## config.mk

```make
export PLATFORM = asap7
export DESIGN_NAME = piso_serializer
export DESIGN_NICKNAME = d
export VERILOG_FILES = /design/src/rtl/piso_pkg.sv /design/src/rtl/piso_bit_counter.sv /design/src/rtl/piso_serializer.sv
export SDC_FILE = /design/constraint.sdc
export NUM_CORES = 1
export LEC_CHECK = 0
export BUFFER_PORTS_ARGS = -buffer_cell BUFx2_ASAP7_75t_R
export CAP_MARGIN = 20
export CELL_PAD_IN_SITES_DETAIL_PLACEMENT = 1
export CELL_PAD_IN_SITES_GLOBAL_PLACEMENT = 2
export CORE_UTILIZATION = 31
export CORNER = TC
export CTS_CLUSTER_SIZE = 14
export DETAILED_ROUTE_END_ITERATION = 10
export HOLD_SLACK_MARGIN = 8.0
export PLACE_DENSITY = 0.77
export SETUP_SLACK_MARGIN = 5.0
export SLEW_MARGIN = 25
export SYNTH_ARGS = -nofsm -noshare
export SYNTH_HDL_FRONTEND = slang
export SYNTH_SLANG_ARGS = --single-unit
```

## constraint.sdc

```tcl
# times in ps, capacitances in fF
create_clock -name CLK -period 222 [get_ports CLK]
set_input_delay 44.4 -clock CLK [delete_from_list [all_inputs] [get_ports CLK]]
set_output_delay 44.4 -clock CLK [all_outputs]
set_load 2 [all_outputs]
```

## src/rtl/piso_pkg.sv

```systemverilog
// Shared types and sizing helpers for the parallel-in/serial-out serializer.
package piso_pkg;

    typedef enum logic {
        IDLE  = 1'b0,
        SHIFT = 1'b1
    } state_t;

    function automatic int cnt_width(input int width);
        int c;
        c = $clog2(width);
        return (c < 1) ? 1 : c;
    endfunction

endpackage

```

## src/rtl/piso_bit_counter.sv

```systemverilog
// Bit-position counter for one serialized word; saturates at WIDTH-1 until cleared.
module piso_bit_counter
    import piso_pkg::*;
#(
    parameter int WIDTH = 4
) (
    input  logic                        CLK,
    input  logic                        i_clear,
    input  logic                        i_en,
    output logic [cnt_width(WIDTH)-1:0] o_count,
    output logic                        o_last
);

    localparam int            CW   = cnt_width(WIDTH);
    localparam logic [CW-1:0] LAST = CW'(WIDTH - 1);

    logic [CW-1:0] r_count;

    always_ff @(posedge CLK) begin
        if (i_clear) begin
            r_count <= '0;
        end else if (i_en && !o_last) begin
            r_count <= r_count + 1'b1;
        end
    end

    assign o_count = r_count;
    assign o_last  = (r_count == LAST);

endmodule

```

## src/rtl/piso_serializer.sv

```systemverilog
// Parallel-in/serial-out serializer: one word per WIDTH clocks over valid/ready,
// registered serial bit with per-bit valid and end-of-word marker, no gap between words.
module piso_serializer
    import piso_pkg::*;
#(
    parameter int WIDTH     = 4,
    parameter bit LSB_FIRST = 1'b1
) (
    input  logic             CLK,
    input  logic             RESET,
    input  logic [WIDTH-1:0] I,
    input  logic             I_valid,
    output logic             I_ready,
    output logic             O,
    output logic             O_valid,
    output logic             O_last
);

    localparam int            CW     = cnt_width(WIDTH);
    localparam logic [CW-1:0] PENULT = CW'(WIDTH - 2);

    state_t           r_state;
    logic [WIDTH-1:0] r_sr;
    logic             r_o;
    logic             r_o_valid;
    logic             r_o_last;

    logic [CW-1:0]    w_cnt;
    logic             w_cnt_last;
    logic             w_accept;
    logic             w_cnt_clear;
    logic             w_cnt_en;
    logic             w_first_bit;
    logic             w_next_bit;
    logic [WIDTH-1:0] w_load;
    logic [WIDTH-1:0] w_shifted;

    // Ready never looks at I_valid, so there is no combinational path back to the source.
    assign I_ready  = !RESET && ((r_state == IDLE) || ((r_state == SHIFT) && w_cnt_last));
    assign w_accept = I_valid && I_ready;

    assign w_cnt_clear = RESET || w_accept || ((r_state == SHIFT) && w_cnt_last);
    assign w_cnt_en    = (r_state == SHIFT);

    piso_bit_counter #(
        .WIDTH (WIDTH)
    ) u_cnt (
        .CLK     (CLK),
        .i_clear (w_cnt_clear),
        .i_en    (w_cnt_en),
        .o_count (w_cnt),
        .o_last  (w_cnt_last)
    );

    // The first bit bypasses sr straight to O, so sr only ever holds the remaining WIDTH-1 bits.
    always_comb begin
        if (LSB_FIRST) begin
            w_first_bit = I[0];
            w_load      = I >> 1;
            w_next_bit  = r_sr[0];
            w_shifted   = r_sr >> 1;
        end else begin
            w_first_bit = I[WIDTH-1];
            w_load      = I << 1;
            w_next_bit  = r_sr[WIDTH-1];
            w_shifted   = r_sr << 1;
        end
    end

    always_ff @(posedge CLK) begin
        if (RESET) begin
            r_state   <= IDLE;
            r_sr      <= '0;
            r_o       <= 1'b0;
            r_o_valid <= 1'b0;
            r_o_last  <= 1'b0;
        end else if (w_accept) begin
            r_state   <= SHIFT;
            r_sr      <= w_load;
            r_o       <= w_first_bit;
            r_o_valid <= 1'b1;
            r_o_last  <= 1'b0;
        end else begin
            case (r_state)
                SHIFT: begin
                    if (!w_cnt_last) begin
                        r_o      <= w_next_bit;
                        r_sr     <= w_shifted;
                        r_o_last <= (w_cnt == PENULT);
                    end else begin
                        r_state   <= IDLE;
                        r_o       <= 1'b0;
                        r_o_valid <= 1'b0;
                        r_o_last  <= 1'b0;
                    end
                end
                default: begin
                    r_o       <= 1'b0;
                    r_o_valid <= 1'b0;
                    r_o_last  <= 1'b0;
                end
            endcase
        end
    end

    assign O       = r_o;
    assign O_valid = r_o_valid;
    assign O_last  = r_o_last;

endmodule

```

==> results of run 1 <==
## worst paths after layout
check | end | slack, ps | cells past startpoint
max reg2reg | r_sr[1] | 30 | 5
max | I_ready | -10 | 4
min reg2reg | r_sr[0] | 57 | 1
min | r_sr[0] | 36 | 3
## what timing repair did
action,in CTS,in global routing
hold buffers,0,0
setup endpoints to repair,1,1
resized for setup,1,0
setup buffers,2,1
## cell usage after synthesis
cell	count	area (um2)
AND3x1	3	0.262
OA21x2	3	0.306
NAND2x1	3	0.262
AOI211x1	2	0.350
AND4x1	1	0.102
INVx1	8	0.350
BUFx2	1	0.0729
NOR2x2	1	0.146
OR2x2	1	0.0875
NOR2x1	4	0.350
OA211x2	2	0.233
DFFHQNx1	9	2.62
AND4x2	1	0.117
OR3x1	1	0.0875
AND2x2	2	0.175
BUFx3	1	0.0875
AO21x1	4	0.350
## final cells by class
class | count | area (um2)
Fill cell | 139 | 9.30
Multi-Input combinational cell | 28 | 2.83
Sequential cell | 9 | 2.62
Timing Repair Buffer | 14 | 1.09
Tap cell | 30 | 0.875
Clock buffer | 4 | 0.423
Inverter | 8 | 0.350
## power breakdown
group	switching [mW]	leakage [nW]	internal [mW]
Sequential	0.00221	2.02	0.0511
Combinational	0.00830	3.93	0.00968
Clock	0.0185	0.512	0.0326
## per-layer routing
layer	up-vias	GRT usage, %
M2	234	8.34
M3	21	5.82
M7	-	0
M1	185	-
M4	8	1.73
M5	0	1.77
M6	0	0
## kinds of logic after synthesis
logic type	count (synthesis)	synth area share, %
buffers and inverters	10	8.56
AOI/OAI and AO/OA	11	20.8
DFF	9	44.0
and+or+nand+nor	17	26.7
## registers in the layout (all words and copies together), names as in the netlist
| name | flops |
|---|---|
| O_valid | 1 |
| O | 1 |
| r_sr | 3 |
| r_state | 1 |
| O_last | 1 |
| u_cnt.o_count | 2 |
## stage by stage
step	util (%)	TNS [ps]	area [um2]	setup slack (ps)	total power, mW
floorplan	-	0	5.96	40.5	0.0677
global placement	42.8	0	7.49	23.5	0.0718
detailed placement	42.8	0	7.49	21.5	0.0718
CTS	46.3	-11.6	8.11	-11.6	0.123
global route	46.8	-15.0	8.19	-15.0	0.125
finish	46.8	-9.71	8.19	-9.71	0.122
## worst register-to-register path: stages (launching register included)
cell and delay, ps:
DFFHQNx1 68, NOR2x2 16, OR2x2 26, BUFx3 20, OA211x2 36, AOI211x1 15
==> summary.txt, run 1 <==
Floorplan
  – Initial Util: 34.1%
  – Die Y: 6.39 um
  – Cell Rows: 15
  – Die span in x: 6.39 um
  – Die ar.: 40.8 um2
  – Top-Level Pins: 11
  – Core region area: 17.5 um2

Route
  – Total number of vias: 448
  – Avg WL per Cell: 1.11 um
  – M4 WL: 7 um
  – Final WL: 103 um
  – DR WL M3: 42 um
  – DRC viols: 0
  – Vias per cell: 4.82
  – Initial DRC Count: 0
  – DRT M2 WL: 49 um
  – DRT Pass-1 Iters: 1
  – Routed Antenna Nets: 0
  – Highest Signal Layer: M5

Layout
  – Area Overhead vs Synth: 37.4%
  – Nets: 71
  – Most frequent cells in the layout: BUFx2, DFFHQNx1, INVx1
  – Layout cell share with drive strength beyond 1: 44.4%
  – Most common cell after layout, fill and taps aside: BUFx2
  – Ant diodes: 0
  – Non-Filler Instances: 93

STA
  – Least-Margin Pin Slew: 49.7 ps
  – Normalized max-slew margin: 84.5%
  – Count of pins over their slew limit: 0
  – Tcrit/Tclk final: 104%
  – Clock skew: 3.21 ps
  – Final Hold Viols: 0
  – RSZ-0062 raised after global routing: true
  – Post-route minimum period: 232 ps
  – Final worst setup slack: -9.71 ps
  – Worst hold margin: 36.1 ps
  – Final setup fails: 1
  – Fmax: 4.32 GHz

Global routing
  – Vias in the first global route: 433
  – First-pass GRT wire length: 181 um
  – Total gr overflow: 0
  – All-Layer GR Usage: 3.55%
  – Pin count of the biggest net entering global routing: 11

Synthesis
  – Avg Synthesized Cell Area: 0.127 um2
  – Synth cell types: 17
  – Cell count after synthesis: 47
  – Seq cells post-synth: 9
  – Cell Area, Synth: 5.96 um2
  – Post-Syn Nets: 54
  – Post-synthesis sequential area ratio: 44.0%
  – Warnings, synthesis: 1

Setup path
  – Startpoint Class: register
  – Slowest CP cell: DFFHQNx1
  – Crit path DAT: 187 ps
  – Crit. End Element: primary output
  – Worst setup path startpoint: u_cnt.o_count[1]
  – Crit-path leading delay family: flip-flops
  – WP buf/inv: 1
  – Critical R2R Launch: u_cnt.o_count[1]
  – Critical path type: register to primary output
  – WP data required: 178 ps
  – Crit-path max cell delay: 68 ps
  – Crit-path cells: NOR2x2, OR2x2, AND2x2, BUFx3
  – Worst-path maximum fanout: 3

Place
  – Count of input and output buffers: 10
  – Placer Congestion: 0.487
  – DP HPWL: 75.9 um
  – Placed cells: 86

Hold path
  – Worst hold path type: input pin to register
  – HP Start: RESET

Run status
  – Failing checks: negative setup slack
  – Status: finished, violations left

Clock tree
  – Clock sinks: 9
  – Clock Path Buffers: 2
  – Worst-path clk slew: 21 ps
  – Clock Latency Late Sink: 40 ps
  – CTS buffer count: 3
  – Root Buffer: BUFx2
  – CTS tree: built
  – H-Tree Depth: 1

Job
  – Max-cap violations: 0

Pwr
  – Pleak: 6.47 nW
  – PD cells: 14900 nW/um2
  – Max IR drop VDD: 0.00324 V
(Power assumes the default switching activity.)
==> run 2, diff against run 1 <==
--- a/config.mk
+++ b/config.mk
@@ -14,7 +14,7 @@
 export CTS_CLUSTER_SIZE = 14
 export DETAILED_ROUTE_END_ITERATION = 10
 export HOLD_SLACK_MARGIN = 8.0
-export PLACE_DENSITY = 0.77
+export PLACE_DENSITY_LB_ADDON = 0.08
 export SETUP_SLACK_MARGIN = 5.0
 export SLEW_MARGIN = 25
 export SYNTH_ARGS = -nofsm -noshare
==> summary.txt, run 2 (synthesis gave the netlist of run 1 again) <==
Layout
  – Most common cell after layout, fill and taps aside: BUFx2
  – Max FFs per register: 3 (unchanged)
  – Reg with most FFs: r_sr
  – Area Overhead vs Synth: 39.6%
  – Most frequent cells in the layout: BUFx2, DFFHQNx1, INVx1, BUFx3
  – Ant diodes: 0 (unchanged)
  – Layout cell share with drive strength beyond 1: 47.0% (+2.5 points)
  – Core Util, Final: 47.6% (+0.75 points)
  – Nets: 74 (+4.2%)
  – Non-Filler Instances: 96 (+3.2%)

STA
  – Final worst setup slack: -4.54 ps (+5.17 ps)
  – Final setup TNS: -4.54 ps (+5.17 ps)
  – Final setup fails: 1 (unchanged)
  – Count of pins over their slew limit: 0 (unchanged)
  – Tcrit/Tclk final: 102% (-2.3 points)
  – Clock skew: 1.79 ps (-1.41 ps)
  – Normalized max-slew margin: 84.2% (-0.25 points)
  – RSZ-0062 raised after global routing: true
  – Fmax: 4.41 GHz (+2.3%)
  – Least-Margin Pin Slew: 50.5 ps (+0.810 ps)
  – Post-route minimum period: 227 ps (-5.17 ps)
  – Worst hold margin: 38.8 ps (+2.66 ps)
  – Final Hold Viols: 0 (unchanged)

Setup path
  – Crit. End Element: primary output
  – Critical R2R Launch: u_cnt.o_count[1]
  – Slowest CP cell: DFFHQNx1
  – Worst-path maximum fanout: 2 (-1)
  – WP buf/inv: 1 (unchanged)
  – Crit-path cells: NOR2x2, OR2x2, AND2x2, BUFx3
  – R2R setup slack: 29 ps (about the same)
  – RR Endpoint: r_sr[2]
  – R2R cell count: 6 (+1)
  – Crit-path leading delay family: flip-flops
  – Critical path type: register to primary output
  – Startpoint Class: register
  – Crit-path max cell delay: 65 ps (-3 ps)
  – WP data required: 178 ps (about the same)
  – Crit path DAT: 182 ps (-5 ps)

Run status
  – Failing checks: negative setup slack
  – Status: finished, violations left

Clock tree
  – CTS tree: built
  – H-Tree Depth: 1 (unchanged)
  – Root Buffer: BUFx2
  – Clock Latency Late Sink: 38 ps (-2 ps)
  – CTS buffer count: 3 (unchanged)
  – Clock sinks: 9 (unchanged)
  – Worst-path clk slew: 18 ps (-3 ps)
  – Clock Path Buffers: 2 (unchanged)

Floorplan
  – Core region area: 17.5 um2 (unchanged)
  – Die Y: 6.39 um (unchanged)
  – Initial Util: 34.1% (unchanged)
  – Cell Rows: 15 (unchanged)
  – Top-Level Pins: 11 (unchanged)
  – Die ar.: 40.8 um2 (unchanged)
  – Die span in x: 6.39 um (unchanged)

Route
  – DRC viols: 0 (unchanged)
  – Avg WL per Cell: 1.21 um (+9.1%)
  – Routed Antenna Nets: 0 (unchanged)
  – DRT Pass-1 Iters: 1 (unchanged)
  – Vias per cell: 4.65 (-3.6%)
  – Final WL: 116 um (+13%)
  – Initial DRC Count: 0 (unchanged)
  – Total number of vias: 446 (-0.45%)

Hold path
  – Worst hold path type: input pin to register
  – HP Start: RESET
  – Worst Hold Path EP: r_sr[1]
  – Hold Path Depth: 3 (unchanged)

Global routing
  – Vias in the first global route: 466 (+7.6%)
  – All-Layer GR Usage: 3.82% (+0.27 points)
  – Pin count of the biggest net entering global routing: 11 (unchanged)
  – Total gr overflow: 0 (unchanged)
  – First-pass GRT wire length: 189 um (+4.4%)

Place
  – DP HPWL: 86.8 um (+14%)
  – Placed cells: 86 (unchanged)
  – Count of input and output buffers: 10 (unchanged)
  – Placer Congestion: 0.472 (-2.9%)

Pwr
  – PD cells: 12800 nW/um2 (-14%)
  – Max IR drop VDD: 0.00297 V (-8.4%)
  – Pleak: 6.82 nW (+5.4%)
  – Total power: 0.107 mW (-13%)

Job
  – Max-cap violations: 0 (unchanged)
run 2: changes by cell type in the layout (fill, tap and decap cells not counted), sizes merged:
cell	before	now
BUF	18	21
run 2: how the worst max path moves through the flow:
stage                           startpoint       to  slack (ps)  depth (start not counted)
after global routing      u_cnt.o_count[0]  I_ready         -10                          4
after global placement    u_cnt.o_count[0]  I_ready          24                          4
after detailed placement  u_cnt.o_count[0]  I_ready          22                          4
after CTS                 u_cnt.o_count[1]  I_ready          -5                          4
final                     u_cnt.o_count[1]  I_ready          -5                          4
after floorplan           u_cnt.o_count[0]  r_sr[0]          41                          4
run 2: timing repair:
item / 4_1_cts / 5_1_grt
resized for setup: 1 / 0
hold buffers: 0 / 0
endpoints found under the setup margin: 1 / 1
setup buffers: 4 / 2
pin swaps: 1 / 1
run 2: cell type report:
cell class / instances / area [um2]
fill: 131 / 9.17
multi-input combinational: 28 / 2.83
sequential: 9 / 2.62
timing repair buffer: 17 / 1.36
tap: 30 / 0.875
inverter: 8 / 0.350
clock buffer: 4 / 0.292
run 2: worst min-delay path, cell delays in order:
cell	delay, ps
BUFx2	15
BUFx3	21
AOI211x1	10
run 2: power breakdown:
group	internal [mW]	switching, mW
combinational	0.0101	0.00869
clock	0.0182	0.0165
sequential	0.0512	0.00213
run 2: metrics by stage:
stage	area, um2	setup slack [ps]
2_1_floorplan	5.96	40.5
3_3_place_gp	7.49	24.1
3_5_place_dp	7.49	21.9
4_1_cts	8.15	-5.24
5_1_grt	8.33	-10.2
6_report	8.33	-4.54
run 2: metal layers:
| layer | up-vias | GRT usage, % | wire (um) |
|---|---|---|---|
| M7 | - | 0 | 0 |
| M6 | 0 | 0 | 0 |
| M5 | 0 | 2.40 | 7 |
| M4 | 8 | 1.73 | 10 |
| M3 | 29 | 7.68 | 55 |
| M2 | 218 | 6.97 | 42 |
| M1 | 191 | - | - |
==> run 3, diff against run 2 <==
--- a/config.mk
+++ b/config.mk
@@ -15,6 +15,7 @@
 export DETAILED_ROUTE_END_ITERATION = 10
 export HOLD_SLACK_MARGIN = 8.0
 export PLACE_DENSITY_LB_ADDON = 0.08
+export REMOVE_ABC_BUFFERS = 1
 export SETUP_SLACK_MARGIN = 5.0
 export SLEW_MARGIN = 25
 export SYNTH_ARGS = -nofsm -noshare
==> summary.txt, run 3 (synthesis gave the netlist of run 1 again) <==
Layout
  – Non-Filler Instances: 95 (-1.0%)
  – Footprint of the multi-input gates: 2.89 um2 (+2.1%)
  – Storage element area: 2.62 um2 (unchanged)
  – Reg with most FFs: r_sr
  – Most frequent cells in the layout: BUFx2, DFFHQNx1, INVx1
  – Ant diodes: 0 (unchanged)
  – Max FFs per register: 3 (unchanged)
  – Core Util, Final: 47.8% (+0.17 points)
  – Layout cell share with drive strength beyond 1: 46.2% (-0.82 points)
  – Area Overhead vs Synth: 40.1%
  – Most common cell after layout, fill and taps aside: BUFx2
  – Nets: 73 (-1.4%)
  – Filler Cells Inserted: 130 (-0.76%)

Job
  – Max-cap violations: 0 (unchanged)

Place
  – Pre-CTS setup slack: 22.3 ps (+0.355 ps)
  – Placer Congestion: 0.460 (-2.6%)
  – Count of input and output buffers: 10 (unchanged)
  – DP HPWL: 81.8 um (-5.8%)
  – Placed cells: 86 (unchanged)

Setup path
  – R2R cell count: 6 (unchanged)
  – Crit path DAT: 183 ps (about the same)
  – End of the critical path: I_ready
  – RR Endpoint: r_sr[0]
  – Worst setup path startpoint: u_cnt.o_count[0]
  – R2R setup slack: 12 ps (-17 ps)
  – WP data required: 178 ps (about the same)
  – Crit. End Element: primary output
  – Worst-path maximum fanout: 2 (unchanged)
  – Critical path type: register to primary output
  – Startpoint Class: register
  – Critical R2R Launch: u_cnt.o_count[0]

Floorplan
  – Die span in x: 6.39 um (unchanged)
  – Top-Level Pins: 11 (unchanged)
  – Initial Util: 34.1% (unchanged)
  – Die ar.: 40.8 um2 (unchanged)
  – Core region area: 17.5 um2 (unchanged)
  – Die Y: 6.39 um (unchanged)
  – Cell Rows: 15 (unchanged)

STA
  – Least-Margin Pin Slew: 51.4 ps (+0.952 ps)
  – Final worst setup slack: -5.25 ps (-0.716 ps)
  – Final Hold Viols: 0 (unchanged)
  – Normalized max-slew margin: 83.9% (-0.30 points)
  – Final setup TNS: -5.25 ps (-0.716 ps)
  – Fmax: 4.40 GHz (-0.31%)
  – Tcrit/Tclk final: 102% (+0.32 points)
  – Count of pins over their slew limit: 0 (unchanged)
  – Final setup fails: 1 (unchanged)
  – RSZ-0062 raised after global routing: true
  – Clock skew: 1.82 ps (+0.0273 ps)
  – Post-route minimum period: 227 ps (+0.716 ps)

Route
  – DRT Pass-1 Iters: 2 (+1)
  – Avg WL per Cell: 1.21 um (+0.18%)
  – Final WL: 115 um (-0.86%)
  – DRC viols: 0 (unchanged)
  – Routed Antenna Nets: 0 (unchanged)
  – Initial DRC Count: 2 (+2)
  – Total number of vias: 453 (+1.6%)
  – Vias per cell: 4.77 (+2.6%)

Hold path
  – Hold Path Depth: 3 (unchanged)
  – Worst hold path type: input pin to register

Global routing
  – Global route hottest layer: M2
  – M3 Use GR: 6.98% (-0.70 points)
  – Vias in the first global route: 467 (+0.21%)
  – M2 Usage GRT: 8.26% (+1.3 points)
  – M4 Usage GRT: 1.22% (-0.51 points)
  – All-Layer GR Usage: 3.94% (+0.13 points)
  – Pin count of the biggest net entering global routing: 11 (unchanged)
  – Total gr overflow: 0 (unchanged)
  – First-pass GRT wire length: 196 um (+3.7%)

Clock tree
  – CTS buffer count: 3 (unchanged)
  – CTS tree: built
  – Clock Path Buffers: 2 (unchanged)
  – Clock sinks: 9 (unchanged)
  – Clock Latency Late Sink: 39 ps (about the same)
  – Worst-path clk slew: 18 ps (about the same)
  – Root Buffer: BUFx2
  – H-Tree Depth: 1 (unchanged)

Pwr
  – P_sw: 0.0279 mW (+1.9%)
  – Logic pwr share: 18.3% (+0.7 points)
  – Total power: 0.108 mW (+1.3%)
  – Sequential share of power: 49.3% (-0.6 points)
  – Sw frac: 25.7% (+0.15 points)
  – Pleak: 6.73 nW (-1.2%)
  – PD cells: 13000 nW/um2 (+0.93%)
  – Max IR drop VDD: 0.00263 V (-12%)
  – Clock Power Share: 32.3% (-0.2 points)
  – Internal Power: 0.0804 mW (+1.1%)

Run status
  – Failing checks: negative setup slack
  – Status: finished, violations left
## run 3: changes by cell type in the layout (fill, tap and decap cells not counted)
cell    previous run  this run
AND2x4             0         1
BUFx3              8         6
BUFx6f             0         1
AND2x2             2         1
## run 3: layout make-up
class / count / share of cell area (%)
Clock buffer: 4 / 3.49
Inverter: 8 / 4.19
Multi-Input combinational cell: 28 / 34.6
Sequential cell: 9 / 31.4
Tap cell: 30 / 10.5
Timing Repair Buffer: 16 / 15.9
## run 3: repair_timing
item                                    CTS  global route
endpoints found under the setup margin    1             1
setup buffers                             4             1
gates resized for setup                   1             2
hold buffers                              0             0
pin swaps                                 1             1
## run 3: power groups by stage
stage / combinational (mW) / clock [mW] / sequential (mW)
after floorplan: 0.0108 / 0 / 0.0550
after global placement: 0.0165 / 0 / 0.0551
after detailed placement: 0.0167 / 0 / 0.0552
after CTS: 0.0186 / 0.0358 / 0.0534
after global routing: 0.0210 / 0.0376 / 0.0534
final: 0.0199 / 0.0350 / 0.0534
## run 3: metrics by stage
stage	instance area [um2]	hold WS, ps
2_1_floorplan	5.80	40.1
3_3_place_gp	7.49	56.8
3_5_place_dp	7.49	57.4
4_1_cts	8.15	36.7
5_1_grt	8.35	36.9
6_report	8.35	37.5
## run 3: worst max-delay path, stage by stage, from the launching register on
cell	delay (ps)
DFFHQNx1	63
NOR2x2	17
OR2x2	27
AND2x4	20
BUFx6f	16
## run 3: layer usage
metal	up-vias	routed length [um]
M7	-	0
M6	0	0
M5	0	7
M4	9	5
M3	20	55
M2	235	47
M1	189	-
## run 3: how the worst min path moves through the flow
stage	startpoint	endpoint	slack (ps)
after floorplan	RESET	r_sr[0]	40
after global placement	r_sr[1]	r_sr[0]	57
after detailed placement	r_sr[1]	r_sr[0]	57
after CTS	RESET	r_sr[1]	37
after global routing	RESET	r_sr[0]	37
final	RESET	r_sr[1]	38
